**config.mk**
```make
export PLATFORM = ihp-sg13g2
export DESIGN_NAME = pow_engine
export DESIGN_NICKNAME = d
export VERILOG_FILES = /design/src/rtl/pow_pkg.sv /design/src/rtl/pow_sat_mul.sv /design/src/rtl/pow_engine.sv
export SDC_FILE = /design/constraint.sdc
export NUM_CORES = 2
export LEC_CHECK = 0
export ABC_CLOCK_PERIOD_IN_PS = 5800
export BUFFER_PORTS_ARGS = -buffer_cell sg13g2_buf_4
export CORE_ASPECT_RATIO = 0.6
export CORE_MARGIN = 22
export CORE_UTILIZATION = 63
export DETAILED_ROUTE_END_ITERATION = 10
export GPL_ROUTABILITY_DRIVEN = 0
export PLACE_DENSITY = 0.9
export SETUP_SLACK_MARGIN = 0.15
export SLEW_MARGIN = 20
export SYNTH_ARGS = -nofsm -noshare
export SYNTH_HDL_FRONTEND = slang
export SYNTH_HIERARCHICAL = 1
export SYNTH_SLANG_ARGS = --single-unit
```
**constraint.sdc**
```tcl
create_clock -name clk -period 5.8 [get_ports clk]
set_input_delay 0.29 -clock clk [delete_from_list [all_inputs] [get_ports clk]]
set_output_delay 0.29 -clock clk [all_outputs]
set_load 0.005 [all_outputs]
```
**src/rtl/pow_pkg.sv**
```systemverilog
// Shared types and default widths for the square-and-multiply power engine.
package pow_pkg;

    localparam int BASE_W_D = 4;
    localparam int EXP_W_D  = 4;
    localparam int RES_W_D  = 32;

    localparam logic [RES_W_D-1:0] RES_MAX = '1;

    typedef enum logic [1:0] {
        IDLE = 2'd0,
        RUN  = 2'd1,
        DONE = 2'd2
    } pow_state_t;

endpackage

```
**src/rtl/pow_sat_mul.sv**
```systemverilog
// Combinational RES_W x RES_W multiply, saturating to all-ones on overflow.
module pow_sat_mul #(
    parameter int RES_W = 32
) (
    input  logic [RES_W-1:0] a,
    input  logic [RES_W-1:0] b,
    output logic [RES_W-1:0] p,
    output logic             ovf
);

    logic [2*RES_W-1:0] full;

    always_comb begin
        full = {{RES_W{1'b0}}, a} * {{RES_W{1'b0}}, b};
        ovf  = |full[2*RES_W-1:RES_W];
        p    = ovf ? {RES_W{1'b1}} : full[RES_W-1:0];
    end

endmodule

```
**src/rtl/pow_engine.sv**
```systemverilog
// Sequential base^exp by LSB-first square-and-multiply, fixed EXP_W-cycle run,
// valid/ready on both sides and a sticky saturating overflow flag.
module pow_engine
    import pow_pkg::*;
#(
    parameter int BASE_W = BASE_W_D,
    parameter int EXP_W  = EXP_W_D,
    parameter int RES_W  = RES_W_D
) (
    input  logic              clk,
    input  logic              resetn,
    input  logic              start_valid,
    output logic              start_ready,
    input  logic [BASE_W-1:0] base_in,
    input  logic [EXP_W-1:0]  exp_in,
    output logic              res_valid,
    input  logic              res_ready,
    output logic [RES_W-1:0]  res_out,
    output logic              res_ovf
);

    localparam int STEP_W = $clog2(EXP_W + 1);

    pow_state_t state, state_nx;

    logic [RES_W-1:0]  acc, sq, res_q;
    logic [EXP_W-1:0]  e;
    logic [STEP_W-1:0] step;
    logic              ovf, sq_big, res_ovf_q;

    logic [RES_W-1:0]  acc_p, sq_p, acc_nx;
    logic              acc_o, sq_o, ovf_nx, last;

    pow_sat_mul #(.RES_W(RES_W)) u_acc_mul (
        .a   (acc),
        .b   (sq),
        .p   (acc_p),
        .ovf (acc_o)
    );

    pow_sat_mul #(.RES_W(RES_W)) u_sq_mul (
        .a   (sq),
        .b   (sq),
        .p   (sq_p),
        .ovf (sq_o)
    );

    assign last = (step == STEP_W'(EXP_W - 1));

    // A saturated square is only harmless if the accumulator is zero.
    always_comb begin
        acc_nx = acc;
        ovf_nx = ovf;
        if (e[0] && !ovf) begin
            if (acc_o || (sq_big && acc != '0)) begin
                acc_nx = {RES_W{1'b1}};
                ovf_nx = 1'b1;
            end else begin
                acc_nx = acc_p;
            end
        end
    end

    always_comb begin
        state_nx = state;
        unique case (state)
            IDLE: if (start_valid) state_nx = RUN;
            RUN:  if (last)        state_nx = DONE;
            DONE: if (res_ready)   state_nx = IDLE;
            default:               state_nx = IDLE;
        endcase
    end

    always_ff @(posedge clk) begin
        if (!resetn) state <= IDLE;
        else         state <= state_nx;
    end

    always_ff @(posedge clk) begin
        if (!resetn) begin
            acc       <= '0;
            sq        <= '0;
            e         <= '0;
            step      <= '0;
            ovf       <= 1'b0;
            sq_big    <= 1'b0;
            res_q     <= '0;
            res_ovf_q <= 1'b0;
        end else begin
            unique case (state)
                IDLE: begin
                    if (start_valid) begin
                        acc    <= RES_W'(1);
                        sq     <= {{(RES_W-BASE_W){1'b0}}, base_in};
                        e      <= exp_in;
                        step   <= '0;
                        ovf    <= 1'b0;
                        sq_big <= 1'b0;
                    end
                end
                RUN: begin
                    acc  <= acc_nx;
                    ovf  <= ovf_nx;
                    sq   <= sq_p;
                    e    <= e >> 1;
                    step <= step + STEP_W'(1);
                    if (sq_o) sq_big <= 1'b1;
                    if (last) begin
                        res_q     <= acc_nx;
                        res_ovf_q <= ovf_nx;
                    end
                end
                default: ;
            endcase
        end
    end

    assign start_ready = (state == IDLE);
    assign res_valid   = (state == DONE);
    assign res_out     = res_q;
    assign res_ovf     = res_ovf_q;

endmodule

```
* Yosys cells after proc, flatten, opt, wreduce, memory -nomap -nowiden *
Index checks and enable logic that the tools add are counted.

storage, ports and cells
  register bits after elaboration = 108
  output and inout bits = 35

operators by class
  multiplexer cells = 22
  eq/ne operators = 7
  multiply operators = 2
  $add $sub $neg = 1
  reduce and logical (&&, ||, !) cells = 13

operators by type and width
  cell                 count
  $mux 32              6
  $mul 32x32->64       2
  $pmux 32 s2          2
  $reduce_or 32->1     2
  $reduce_bool 32->1   1
  $pmux 4 s2           1
  $mux 2               3
  $ne 2x2->1 const B   3
  $pmux 2 s3           1
  $pmux 3 s2           1
  $reduce_and 3->1     2
  $mux 1               4
  $mux 4               1
  $pmux 1 s2           2
  $reduce_and 2->1     2
  $add 3x1->3 const B  1
  $eq 3x2->1 const B   1
  $mux 3               1
  $eq 2x1->1 const B   1
  $eq 2x2->1 const B   1
  $logic_and 1x1->1    2
  $logic_not 2->1      1
  $ne 2x1->1 const B   1
  $reduce_bool 2->1    1
  other kinds (2)      2

* Depth between registers and ports, before layout *
  word-level depth = 6
  mapped depth = 50

* Modules after synthesis *
The synthesis kept the hierarchy.

modules (own cells, without submodules)
  module       times used  area each (µm²)  cells an instance  seq. area each (µm²)
  pow_sat_mul  2           98,617.9         9,087              0.0
  pow_engine   1           11,161.0         600                5,290.8

* Least setup slack after synthesis *
No wires, ideal clock.

  path type = register -> register
  start point = reg sq[4]
  end point = reg acc[10]
  path buffers = 15
  slack = 399 ps
  cell stages (with the launch flop) = 45
  arrival time = 5,271 ps
  clock period less this slack = 5,401 ps
  data required time = 5,669 ps
  cell sequence = dfrbpq_1 buf_8 buf_16 buf_16 buf_16 nand2_1 o21ai_1 xnor2_1 xnor2_1 xor2_1 xnor2_1 xnor2_1 xnor2_1 xnor2_1 xnor2_1 xor2_1 xnor2_1 xnor2_1 (+9 left out) buf_8 a221oi_1 nand2b_1 buf_8 and2_2 buf_8 or2_1 nand4_1 nor4_2 nand4_1 buf_4 buf_16 or4_1 buf_4 buf_2 buf_1 nor4_2 nor3_2

between the ends
  longest elaborated chain between the ends = 6
  elaborated cells on any way between the ends = 7
  those cells by class = mul: 1; mux: 4; reduce/logical: 2

ends and longest elaborated chain
  element                                             RTL line                             source
  start: declaration                                  pow_engine.sv:26                     logic [RES_W-1:0] acc, sq, res_q;
  start signal: assignment                            pow_engine.sv:94                     sq <= {{(RES_W-BASE_W){1'b0}}, base_in};
  start signal: assignment                            pow_engine.sv:104                    sq <= sq_p;
  $mul 32x32->64 (*)                                  pow_sat_mul.sv:14                    full = {{RES_W{1'b0}}, a} * {{RES_W{1'b0}}, b};
  $reduce_or 32->1 (*)                                pow_sat_mul.sv:15                    ovf = |full[2*RES_W-1:RES_W];
  named net acc_o                                     pow_engine.sv:32                     logic acc_o, sq_o, ovf_nx, last;
  $mux 32 / $logic_or 1x1->1 (equally long branches)  pow_sat_mul.sv:16, pow_engine.sv:55
  $mux 32 (*)                                         pow_engine.sv:55                     if (acc_o || (sq_big && acc != '0)) begin
  $mux 32 (*)                                         pow_engine.sv:54                     if (e[0] && !ovf) begin
  $pmux 32 s2 (*)                                     pow_engine.sv:90                     unique case (state)
  end signal: assignment                              pow_engine.sv:102                    acc <= acc_nx;
  end: declaration                                    pow_engine.sv:26

The timed path passes the listed nets; every way through them passes the cells marked *.
A chain may end at the register's enable or synchronous reset.

* Worst setup path after layout *
  start point = reg sq[3]
  end point = reg res_q[4], in the netlist res_out[4]

between the ends
  longest elaborated chain between the ends = 5
  elaborated cells on any way between the ends = 6
  those cells by class = mul: 1; mux: 3; reduce/logical: 2

ends and longest elaborated chain
  element                                             RTL line                             source
  $mul 32x32->64 (*)                                  pow_sat_mul.sv:14
  $reduce_or 32->1 (*)                                pow_sat_mul.sv:15
  named net acc_o                                     pow_engine.sv:32
  $mux 32 / $logic_or 1x1->1 (equally long branches)  pow_sat_mul.sv:16, pow_engine.sv:55
  $mux 32 (*)                                         pow_engine.sv:55
  $mux 32 (*)                                         pow_engine.sv:54
  end signal: assignment                              pow_engine.sv:109                    res_q <= acc_nx;
  end: declaration                                    pow_engine.sv:26

Marked as above.

==> results.cfg <==
[worst_setup_path]
worstRegToRegCells = 43
crit_top_cell = buf_1
reg2reg_slack_ns = -1.86
path_class = register to register
cpPeakStageDelay_ns = 0.39
reg2reg_from = sq[3]
r2r-end = res_out[4]
cp.buffers_inverters = 16
crit_required_ns = 5.91
cp_slowest_cell = xnor2_1
worst-path-max-fanout = 7
crit_arrival_ns = 7.77
crit_end = res_out[4]
start_kind = register
worst-path-stages = 43
path_delay_family = XOR/XNOR gates
startpoint = sq[3]
end_kind = register

[synthesis]
avgSynthCellArea_sq_um = 11.1
synth.cell_area_sq_um = 208000
yosys_warnings = 5
yosys.area.top_type = xnor2_1
synth_top_area_share_pct = 18.6
synthTopCellsByArea = xnor2_1, nand2_1, o21ai_1
synth-seq-cells = 108
synth_cell_types = 43
syn_inst = 18800
yosysSeqAreaShare_pct = 2.54

[timing]
setup_ws_ns = -1.86
setup_viol = 99
setup-tns-final_ns = -153.54
max_freq_mhz = 131
clock-skew-final_ns = 0.0382
period_needed_ns = 7.66
drv_fanout = 1
final-max-slew-violation-count = 0
hold_viol = 0
finalCritPeriodShare_pct = 132
slew-limit-headroom_pct = 71.1
timing.hold.ws_ns = 0.282
rsz0062_at_grt = yes
tightest_slew_ns = 0.726

[floorplan]
die-area_sq_um = 385000
die_w_um = 787
ios = 47
initial_core_util_pct = 63.5
core_sq_um = 328000
fp.dieH_um = 490
num_rows = 117
num_tap_cells = 0

[power_and_ir_drop]
p_leak_nw = 8930
peakVddDrop_mv = 1.68
power_density_nw_per_um2 = 11.6

[clock_network]
cts.sinks = 108
root_buffer = buf_16
cts_made_buffers = 17
worstSkewPairLatency_ns = 0.29
max-clock-path-buffers = 2
clkTransAtPathRegs_ns = 0.05
htree_levels = 4
cts_tree = done

[detailed_routing]
wl_per_cell_um = 32.9
drt_wl_total_um = 674000
drt-vias-per-instance = 7.71
num_vias = 158000
drt-pass1-iter-count = 11
wl_metal2_um = 229000
drc = 23
ant_nets = 0
metal4_length_um = 154000
first_iter_violations = 23000
wl_metal3_um = 267000

[global_route]
track_usage_pct = 18.3
antenna_found_initial = 1
grt_pass1_vias = 132000
grt_max_degree = 17
grt_first_pass_wirelength_um = 876000
grt_remaining_overflow = 0

[hold_path]
hold_path_class = input port to register

[layout]
multiInputGateArea_sq_um = 167000
area_delta_synth_final_pct = 2.91
fill_cells = 14800
num_antenna_cells = 0
layout.nets = 20500
seqCellArea_sq_um = 5350
postLayoutCoreUtil_pct = 65.4
drive_gt1_share_pct = 8.82

[run_status]
status = finished, violations left
violations = DRC, fanout limit, setup timing

[placement]
dpl.hpwl_um = 434000
io_buffer_count = 46

[job]
cap_violations = 0
[registers in the layout, summed over array words and instances, names as in the netlist]
register	cells
acc	32
res_out	32
sq	32
e	4
step	3
state	2
ovf	1
res_ovf	1
sq_big	1
[cells in the final DEF, fill, tap and decap left out, types with 102 or more instances in the layout]
cell | netlist | routed
a21o_1 | 491 | 484
a21oi_1 | 934 | 858
a21oi_2 | 34 | 110
a221oi_1 | 168 | 168
a22oi_1 | 712 | 712
and2_1 | 449 | 442
and3_1 | 130 | 128
buf_1 | 1152 | 2926
buf_2 | 466 | 696
buf_4 | 262 | 186
buf_8 | 574 | 286
inv_1 | 373 | 375
mux2_1 | 145 | 142
nand2_1 | 3100 | 3060
nand2b_1 | 356 | 354
nand3_1 | 410 | 410
nand3b_1 | 103 | 103
nand4_1 | 617 | 617
nor2_1 | 1048 | 996
nor2b_1 | 236 | 230
nor3_1 | 279 | 223
nor4_2 | 85 | 102
o21ai_1 | 1855 | 1855
or2_1 | 400 | 400
or3_1 | 166 | 165
or4_1 | 106 | 106
tiehi | 1 | 108
xnor2_1 | 2672 | 2672
xor2_1 | 920 | 920
[metal layers]
metal / global-route usage [%] / vias to the layer above / part of all wire (%)
Metal1: - / 65500 / -
Metal2: 39.2 / 68400 / 34
Metal3: 29.9 / 20800 / 40
Metal4: 4.39 / 2953 / 23
Metal5: 0.948 / - / 3.5
[worst min-delay path by stage]
stage	start	endpoint	slack (ns)	cells after the start
floorplan	res_ovf	res_ovf	0.27	2
global placement	res_out[24]	res_out[24]	0.28	2
detailed placement	res_out[1]	res_out[1]	0.29	2
CTS	exp_in[3]	e[3]	0.23	3
global route	exp_in[3]	e[3]	0.24	3
finish	exp_in[3]	e[3]	0.28	3
[Yosys cell counts]
| master | count |
|---|---|
| xnor2_1 | 2672 |
| buf_4 | 262 |
| nor4_1 | 52 |
| buf_16 | 127 |
| nor4_2 | 85 |
| and4_2 | 2 |
| and2_2 | 2 |
| tiehi | 1 |
| buf_2 | 466 |
| or4_1 | 106 |
| and2_1 | 449 |
| or2_1 | 400 |
| dfrbpq_1 | 108 |
| and3_1 | 130 |
| nand3b_1 | 103 |
| a21oi_1 | 934 |
| nand4_1 | 617 |
| nor2b_2 | 1 |
| or3_1 | 166 |
| a21oi_2 | 34 |
| a221oi_1 | 168 |
| nor3_1 | 279 |
| and3_2 | 22 |
| mux2_1 | 145 |
| buf_1 | 1152 |
| nor2_1 | 1048 |
| inv_2 | 4 |
| nand2_1 | 3100 |
| a22oi_1 | 712 |
| and4_1 | 86 |
| nand3_1 | 410 |
| nor2b_1 | 236 |
| a21o_1 | 491 |
| nand2b_1 | 356 |
| nor3_2 | 40 |
| nand2b_2 | 3 |
| o21ai_1 | 1855 |
| a21o_2 | 6 |
| nand2_2 | 52 |
| xor2_1 | 920 |
| buf_8 | 574 |
| inv_1 | 373 |
| nor2_2 | 25 |
[tightest hold or removal path: cells and delay by family]
family / cells / cell delay, ns
buffers and inverters: 1 / 0.07
AO/OA/AOI/OAI: 1 / 0.07
AND/OR/NAND/NOR: 1 / 0.07
[through the flow]
step / power [W] / worst slack [ns] / cell area, sq um / std cells
final: 0.00250 / -1.86 / 214000 / 20500
after global routing: 0.00250 / -1.59 / 214000 / 20500
after CTS: 0.00227 / -0.171 / 209000 / 20100
after floorplan: 0.00146 / 0.399 / 209000 / 18900
after detailed placement: 0.00153 / -0.635 / 200000 / 19200
after global placement: 0.00151 / -0.387 / 200000 / 19200
[timing repair]
item | CTS | global route
setup buffers | 856 | 382
resized for setup | 320 | 449
hold buffers | 0 | 0
setup endpoints to repair | 99 | 99
pin swaps | 611 | 516
[kinds of logic after synthesis]
kind of cell | synth area share, %
muxes | 1.26
DFF | 2.54
and+or+nand+nor | 32.8
other | 0.00348
AOI/OAI and AO/OA | 20.3
buffers and inverters | 18.1
xor gates and xnor gates | 25.0
[power by group]
group | internal [W] | switching, W | total, W
Clock | 0.000430 | 0.000388 | 0.000824
Sequential | 0.00102 | 0.00000940 | 0.00103
Combinational | 0.000219 | 0.000426 | 0.000648
[layout make-up]
type / instances / area share (%)
clock inverter: 4 / 0.0102
timing repair buffer: 4132 / 18.1
multi-input combinational: 15700 / 77.8
inverter: 377 / 0.962
clock buffer: 17 / 0.360
tie: 108 / 0.365
sequential: 108 / 2.49
(Power assumes the default switching activity.)
